$ cat src/rtl/oet_sort_engine.sv
// oet_sort_engine: frame sorter using odd-even transposition on rotated keys {x[KEY_W-1:0], x[WIDTH-1:KEY_W]}.
// Define SORT_EARLY_EXIT_EN to end SORT once an even and an odd phase in a row make no swaps.
module oet_sort_engine #(
  parameter int WIDTH = 8,
  parameter int DEPTH = 8,
  parameter int KEY_W = 4
) (
  input  logic             clk,
  input  logic             rst,
  input  logic             in_valid,
  output logic             in_ready,
  input  logic [WIDTH-1:0] in_data,
  output logic             out_valid,
  input  logic             out_ready,
  output logic [WIDTH-1:0] out_data,
  output logic             out_last,
  output logic             busy
);
  localparam int IW = $clog2(DEPTH);
  localparam logic [1:0] LOAD = 2'd0, SORT = 2'd1, DRAIN = 2'd2;
  localparam logic [IW-1:0] LAST = IW'(DEPTH - 1);
  logic [1:0] state_q, state_d;
  logic [IW-1:0] wr_idx_q, wr_idx_d, rd_idx_q, rd_idx_d, phase_q, phase_d;
  logic [WIDTH-1:0] mem_q [DEPTH];
  logic [WIDTH-1:0] mem_d [DEPTH];
  logic sort_done;
`ifdef SORT_EARLY_EXIT_EN
  logic any_swap, clean_q, clean_d;
`endif

  // Rotating right by KEY_W puts the primary key bits on top; KEY_W==WIDTH leaves x unchanged.
  function automatic logic [WIDTH-1:0] key(input logic [WIDTH-1:0] x);
    return WIDTH'({x, x} >> KEY_W);
  endfunction

  always_comb begin
    state_d = state_q;
    wr_idx_d = wr_idx_q;
    rd_idx_d = rd_idx_q;
    phase_d = phase_q;
    mem_d = mem_q;
    sort_done = phase_q == LAST;
`ifdef SORT_EARLY_EXIT_EN
    any_swap = 1'b0;
    clean_d = clean_q;
`endif
    if (state_q == LOAD && in_valid) begin
      mem_d[wr_idx_q] = in_data;
      wr_idx_d = wr_idx_q == LAST ? '0 : wr_idx_q + 1'b1;
      state_d = wr_idx_q == LAST ? SORT : LOAD;
    end
    if (state_q == SORT) begin
      // Pairs starting at indices of the phase's parity are disjoint, so all compare-swaps run in parallel.
      for (int i = 0; i < DEPTH - 1; i++)
        if (i[0] == phase_q[0] && key(mem_q[i]) > key(mem_q[i+1])) begin
          mem_d[i] = mem_q[i+1];
          mem_d[i+1] = mem_q[i];
`ifdef SORT_EARLY_EXIT_EN
          any_swap = 1'b1;
`endif
        end
`ifdef SORT_EARLY_EXIT_EN
      clean_d = !any_swap;
      sort_done = sort_done || (phase_q != '0 && !any_swap && clean_q);
`endif
      phase_d = sort_done ? '0 : phase_q + 1'b1;
      state_d = sort_done ? DRAIN : SORT;
    end
    if (state_q == DRAIN && out_ready) begin
      rd_idx_d = rd_idx_q == LAST ? '0 : rd_idx_q + 1'b1;
      state_d = rd_idx_q == LAST ? LOAD : DRAIN;
    end
  end

  always_ff @(posedge clk) begin
    if (rst) begin
      state_q <= LOAD;
      wr_idx_q <= '0;
      rd_idx_q <= '0;
      phase_q <= '0;
`ifdef SORT_EARLY_EXIT_EN
      clean_q <= 1'b0;
`endif
    end else begin
      state_q <= state_d;
      wr_idx_q <= wr_idx_d;
      rd_idx_q <= rd_idx_d;
      phase_q <= phase_d;
`ifdef SORT_EARLY_EXIT_EN
      clean_q <= clean_d;
`endif
    end
  end

  always_ff @(posedge clk) mem_q <= mem_d;

  assign in_ready = state_q == LOAD;
  assign out_valid = state_q == DRAIN;
  assign busy = state_q == SORT;
  assign out_data = out_valid ? mem_q[rd_idx_q] : '0;
  assign out_last = out_valid && rd_idx_q == LAST;
endmodule

$ cat config.mk
export PLATFORM = asap7
export DESIGN_NAME = oet_sort_engine
export DESIGN_NICKNAME = d
export VERILOG_FILES = /design/src/rtl/oet_sort_engine.sv
export SDC_FILE = /design/constraint.sdc
export NUM_CORES = 1
export LEC_CHECK = 0
export ABC_CLOCK_PERIOD_IN_PS = 310
export BUFFER_PORTS_ARGS = -buffer_cell BUFx2_ASAP7_75t_R
export CAP_MARGIN = 20
export CORE_UTILIZATION = 50
export CORNER = TC
export CTS_CLUSTER_DIAMETER = 15
export DETAILED_ROUTE_END_ITERATION = 12
export PLACE_DENSITY = 0.79
export SETUP_SLACK_MARGIN = 40.0
export SLEW_MARGIN = 0
export SYNTH_ARGS = -nofsm -noshare
export SYNTH_HDL_FRONTEND = slang
export SYNTH_SLANG_ARGS = --single-unit
$ cat constraint.sdc
# times in ps, capacitances in fF
create_clock -name clk -period 310 [get_ports clk]
set_input_delay 62 -clock clk [delete_from_list [all_inputs] [get_ports clk]]
set_output_delay 62 -clock clk [all_outputs]
set_load 1 [all_outputs]
; ---- Word level (Yosys, flattened, before mapping)
; Index checks and enable logic that the tools add are counted.
; W data, S select, Z words.
[totals]
ff_bits = 75
in_bits = 12
out_inout_bits = 12
elab_cells = 72
[classes]
n_addsub = 3
magnitude_cmp = 10
n_eq_ne = 5
n_mux = 26
n_bitwise = 3
n_reduce_logical = 13
[op_table]
columns = op, n
row1 = $mux W16, 8
row2 = $mux W64, 2
row3 = $bwmux W64, 1
row4 = $gt A8 B8 Y1, 7
row5 = $mux W8, 4
row6 = $bmux W8 S3, 1
row7 = $demux W8 S3, 1
row8 = $logic_and A1 B1 Y1, 11
row9 = $mux W2, 5
row10 = $add A3 B1 Y3 const B, 3
row11 = $eq A3 B3 Y1 const B, 3
row12 = $mux W3, 3
row13 = $ge A4 B4 Y1 const B, 2
row14 = $not A3 Y4, 2
row15 = $lt A4 B1 Y1 const B, 1
row16 = $reduce_bool A3 Y1, 1
row17 = $eq A2 B1 Y1 const B, 1
row18 = $eq A2 B2 Y1 const B, 1
row19 = $logic_not A2 Y1, 1
row20 = $mux W1, 1
row21 = $not A1 Y1, 1

; ---- Depth between registers and ports, before layout
[logic_depth]
depth_word = 16
ltp_mapped = 10
ltp_nobuf = 7

; ---- Worst setup path after synthesis
; OpenSTA, ideal clock, no wires.
[synth_path]
path_type = register to register
start = reg mem_q[11] in the netlist's numbering
end = reg mem_q[23] in the netlist's numbering
setup_time_ps = 21.6
t_arrival_ps = 319.1
required_time_ps = 288.4
slack_ps = -30.7
stages_incl_launch_ff = 10
path_buffers = 2
synth_period_minus_slack_ps = 340.7
path_cell_list = DFFHQNx1 BUFx6f XNOR2x1 OA211x2 OA211x2 OAI21x1 AOI211x1 BUFx6f AO22x2 AOI21x1
[synth_lines]
columns = item, line
row1 = "start, declared", 24  ; logic [WIDTH-1:0] mem_q [DEPTH];
row2 = "start signal, assigned", 95  ; always_ff @(posedge clk) mem_q <= mem_d;

; ---- Worst setup path after layout
[layout_path]
start = reg rd_idx_q[0]
end = out out_data[0]
[layout_via]
elab_chain_cells = 5
[layout_lines]
columns = item, line
row1 = "start, declared", 23  ; logic [IW-1:0] wr_idx_q, wr_idx_d, rd_idx_q, rd_idx_d, phase_q, phase_d;
row2 = "start signal, assigned", 87  ; rd_idx_q <= rd_idx_d;
row3 = $not A3 Y4 (implied by the code), 100  ; assign out_data = out_valid ? mem_q[rd_idx_q] : '0;
row4 = $bmux W8 S3, 100
row5 = $mux W8 (implied by the code) (2 in a row), 100
row6 = $mux W8, 100
row7 = "end, declared", 15  ; output logic [WIDTH-1:0] out_data,
; Every way passes these cells. The select of a mux whose other input is x is not followed.

==> results.cfg <==
[worst_setup_path]
cp-end-kind = output pin
path_class = reg2out
required_ps = 248
crit_arrival_ps = 305
crit_path_max_fanout = 9
cp_slowest_cell = DFFHQNx2
start_kind = flip-flop
crit_path_max_incr_delay_ps = 61
r2r_slack_ps = -24
worstPathCellList = BUFx6f, BUFx12f, NAND2x1, OA211x2, OR3x1, AND3x1, BUFx3

[logic_synthesis]
syn_inst = 765
yosys.area.top_type = DFFHQNx1
ys_seq_area_share_pct = 23.9
async_flop_share_pct = 0
synth_top_area_share_pct = 23.9
synth_seq_cells = 75
synth_area_leaders = DFFHQNx1 24%, NAND2x1 6.6%, AO22x1 6.0%, OA211x2 5.9%, XNOR2x2 5.8%
synthTopCellsByCount = 75 x DFFHQNx1, 71 x INVx1, 69 x NAND2x1, 57 x AO21x1, 51 x BUFx2
synth.avg_cell_area_um2 = 0.120
synth_warnings = 1
synth_cell_types = 38
synth-main-ff-cell = DFFHQNx1
synth_nets = 777
synth.most_common_cell = DFFHQNx1
syn_area_um2 = 91.5

[sta]
rsz0062_at_grt = true
min_period_over_period_pct = 118
setup_viol = 61
layout_setup_ws_ps = -57.1
fin_crit_ps = 367
fmax_mhz = 2720
slew_headroom_pct = 63.8
max_slew.worst_pin.slew_ps = 116
drv_slew = 0
skew_ps = 4.23
hold_viol = 0
fin_setup_tns_ps = -903

[power]
powerDensity_nw_per_um2 = 13400
p_seq_share_pct = 30.7
p_switching_w = 0.000526
clock_power_share_pct = 13.4
leakagePower_nw = 115
combinationalPowerShare_pct = 55.9
switching_share_pct = 36.3
p_int_w = 0.000921
irDropWorstVdd_v = 0.00390
p_total_w = 0.00145

[finish]
fin_area_um2 = 108
insertedDiodeCount = 0
fin_nets = 886
final_cells = 977
drive_above_1_share_pct = 44.7
syn_to_final_growth_pct = 17.8
final_util_pct = 60.4

[worst_hold_path]
min_path_type = in2reg

[clock_tree]
cts_hold_buf = 0
cts_made_buffers = 9
clk_pin_slew_worst_paths_ps = 26
cts_sinks = 75
cts-root-buf = BUFx4
cts_tree = built
htree_levels = 3
clock_latency_ps = 66
clockBufferDepth = 2

[floorplan]
start_util_pct = 51.2
io_pins = 24
die_w_um = 15.5
fp.dieH_um = 15.5
std_cell_rows = 49
core_area_um2 = 179
die-area_um2 = 241

[routing]
wire_per_inst_um = 2.40
detail-route-antenna-nets = 0
drc = 0
wl_mm = 2.34
routed_via_density = 8.09
drtPass1Iterations = 4
dr_total_vias = 7900
drt_iter0_markers = 252

[grt]
grt_pass1_vias = 6882
grt_max_degree = 19
track_usage_pct = 11.7
grt-ovfl-total = 0
grt_pass1_wl_mm = 3.62

[outcome]
failed_checks = negative setup slack
outcome = complete, but fails checks

[job]
cap_violations = 0

[placement]
gp_congestion = 0.586
numPortBuffers = 23
postPlaceCellArea_um2 = 101
dp_cells = 929
post-dp-hpwl_mm = 1.69
## what timing repair did
| action | 4_1_cts | 5_1_grt |
|---|---|---|
| gates resized for setup | 51 | 14 |
| pin swaps | 22 | 9 |
| setup endpoints to repair | 75 | 76 |
| gates cloned | 9 | 2 |
| setup buffers | 19 | 2 |
## cell usage in the layout (no fill, tap or decap), drive strengths merged
cell | netlist | final
BUF | 76 | 183
OA21 | 25 | 27
AO22 | 52 | 52
OAI22 | 1 | 1
AND4 | 8 | 8
XOR2 | 7 | 7
AND2 | 32 | 33
AOI22 | 24 | 24
MAJ | 9 | 9
AOI211 | 1 | 1
DFFHQN | 75 | 75
AND3 | 24 | 25
AO32 | 22 | 22
AOI21 | 22 | 22
AO221 | 6 | 6
OA211 | 46 | 46
OAI21 | 4 | 4
OR3 | 36 | 36
OR2 | 11 | 11
NOR2 | 42 | 42
INV | 71 | 74
NAND2 | 69 | 69
XNOR2 | 36 | 36
OR4 | 2 | 2
AO211 | 2 | 2
AO31 | 1 | 1
AO21 | 57 | 57
AOI221 | 4 | 4
## sequential cells by signal, indices dropped and copies added, names as in the netlist
register and flops:
phase_q 3, mem_q 64, state_q 2, rd_idx_q 3
wr_idx_q 3
## cell type report
class / instances / area, um2
inverters: 71 / 3.22
flip-flops and latches: 75 / 21.9
multi-input cells: 547 / 61.0
repair buffers: 170 / 17.1
clock buffers: 13 / 1.47
clock inverters: 3 / 0.219
well taps: 98 / 2.86
fillers: 860 / 70.8
## metrics by stage
| stage | hold slack, ps | setup slack [ps] |
|---|---|---|
| after global routing | 13.1 | -64.7 |
| final | 16.2 | -57.1 |
| after CTS | 14.2 | -55.5 |
| after global placement | 65.0 | -10.4 |
| after detailed placement | 65.6 | -11.5 |
| after floorplan | 63.4 | -28.2 |
## cell families (layout without fill, tap and decap cells)
| logic type | after synthesis | count (layout) | synth area share [%] |
|---|---|---|---|
| AOI/OAI and AO/OA | 267 | 269 | 34.6 |
| and+or+nand+nor | 224 | 226 | 21.7 |
| buffers and inverters | 147 | 257 | 10.9 |
| DFF | 75 | 75 | 23.9 |
| xor gates and xnor gates | 43 | 43 | 7.58 |
| adders and majority gates | 9 | 9 | 1.31 |
## final timing paths
path / from / end / depth (start not counted)
worst max-delay path: rd_idx_q[0]$_SDFFE_PP0P_ / out_data[0] / 7
worst min-delay path: rst / state_q[1]$_SDFFE_PP0P_ / 2
worst max register to register: mem_q[14]$_DFF_P_ / mem_q[10]$_DFF_P_ / 8
worst min register to register: phase_q[2]$_SDFFE_PP0P_ / phase_q[2]$_SDFFE_PP0P_ / 2
## power groups by stage
stage          Sequential (W)  Combinational [W]  Clock, W
4_1_cts              0.000444           0.000796  0.000193
2_1_floorplan        0.000451           0.000613         0
6_report             0.000445           0.000808  0.000194
3_3_place_gp         0.000457           0.000748         0
3_5_place_dp         0.000457           0.000753         0
5_1_grt              0.000449           0.000833  0.000203
## critical path, delay by kind of cell, from the launching register on
kind	cells	cell delay [ps]
simple gates	3	65
compound gates	1	39
flops	1	61
buf+inv	3	69
## routing by layer
layer,GRT usage (%),vias to the layer above,wire length [um]
M4,3.41,42,377
M6,0,0,3
M2,28.3,4220,808
M5,2.27,2,40
M7,0,-,0
M1,-,2918,-
M3,23.0,718,1110
Note: power is estimated with default switching activity, not from simulation.
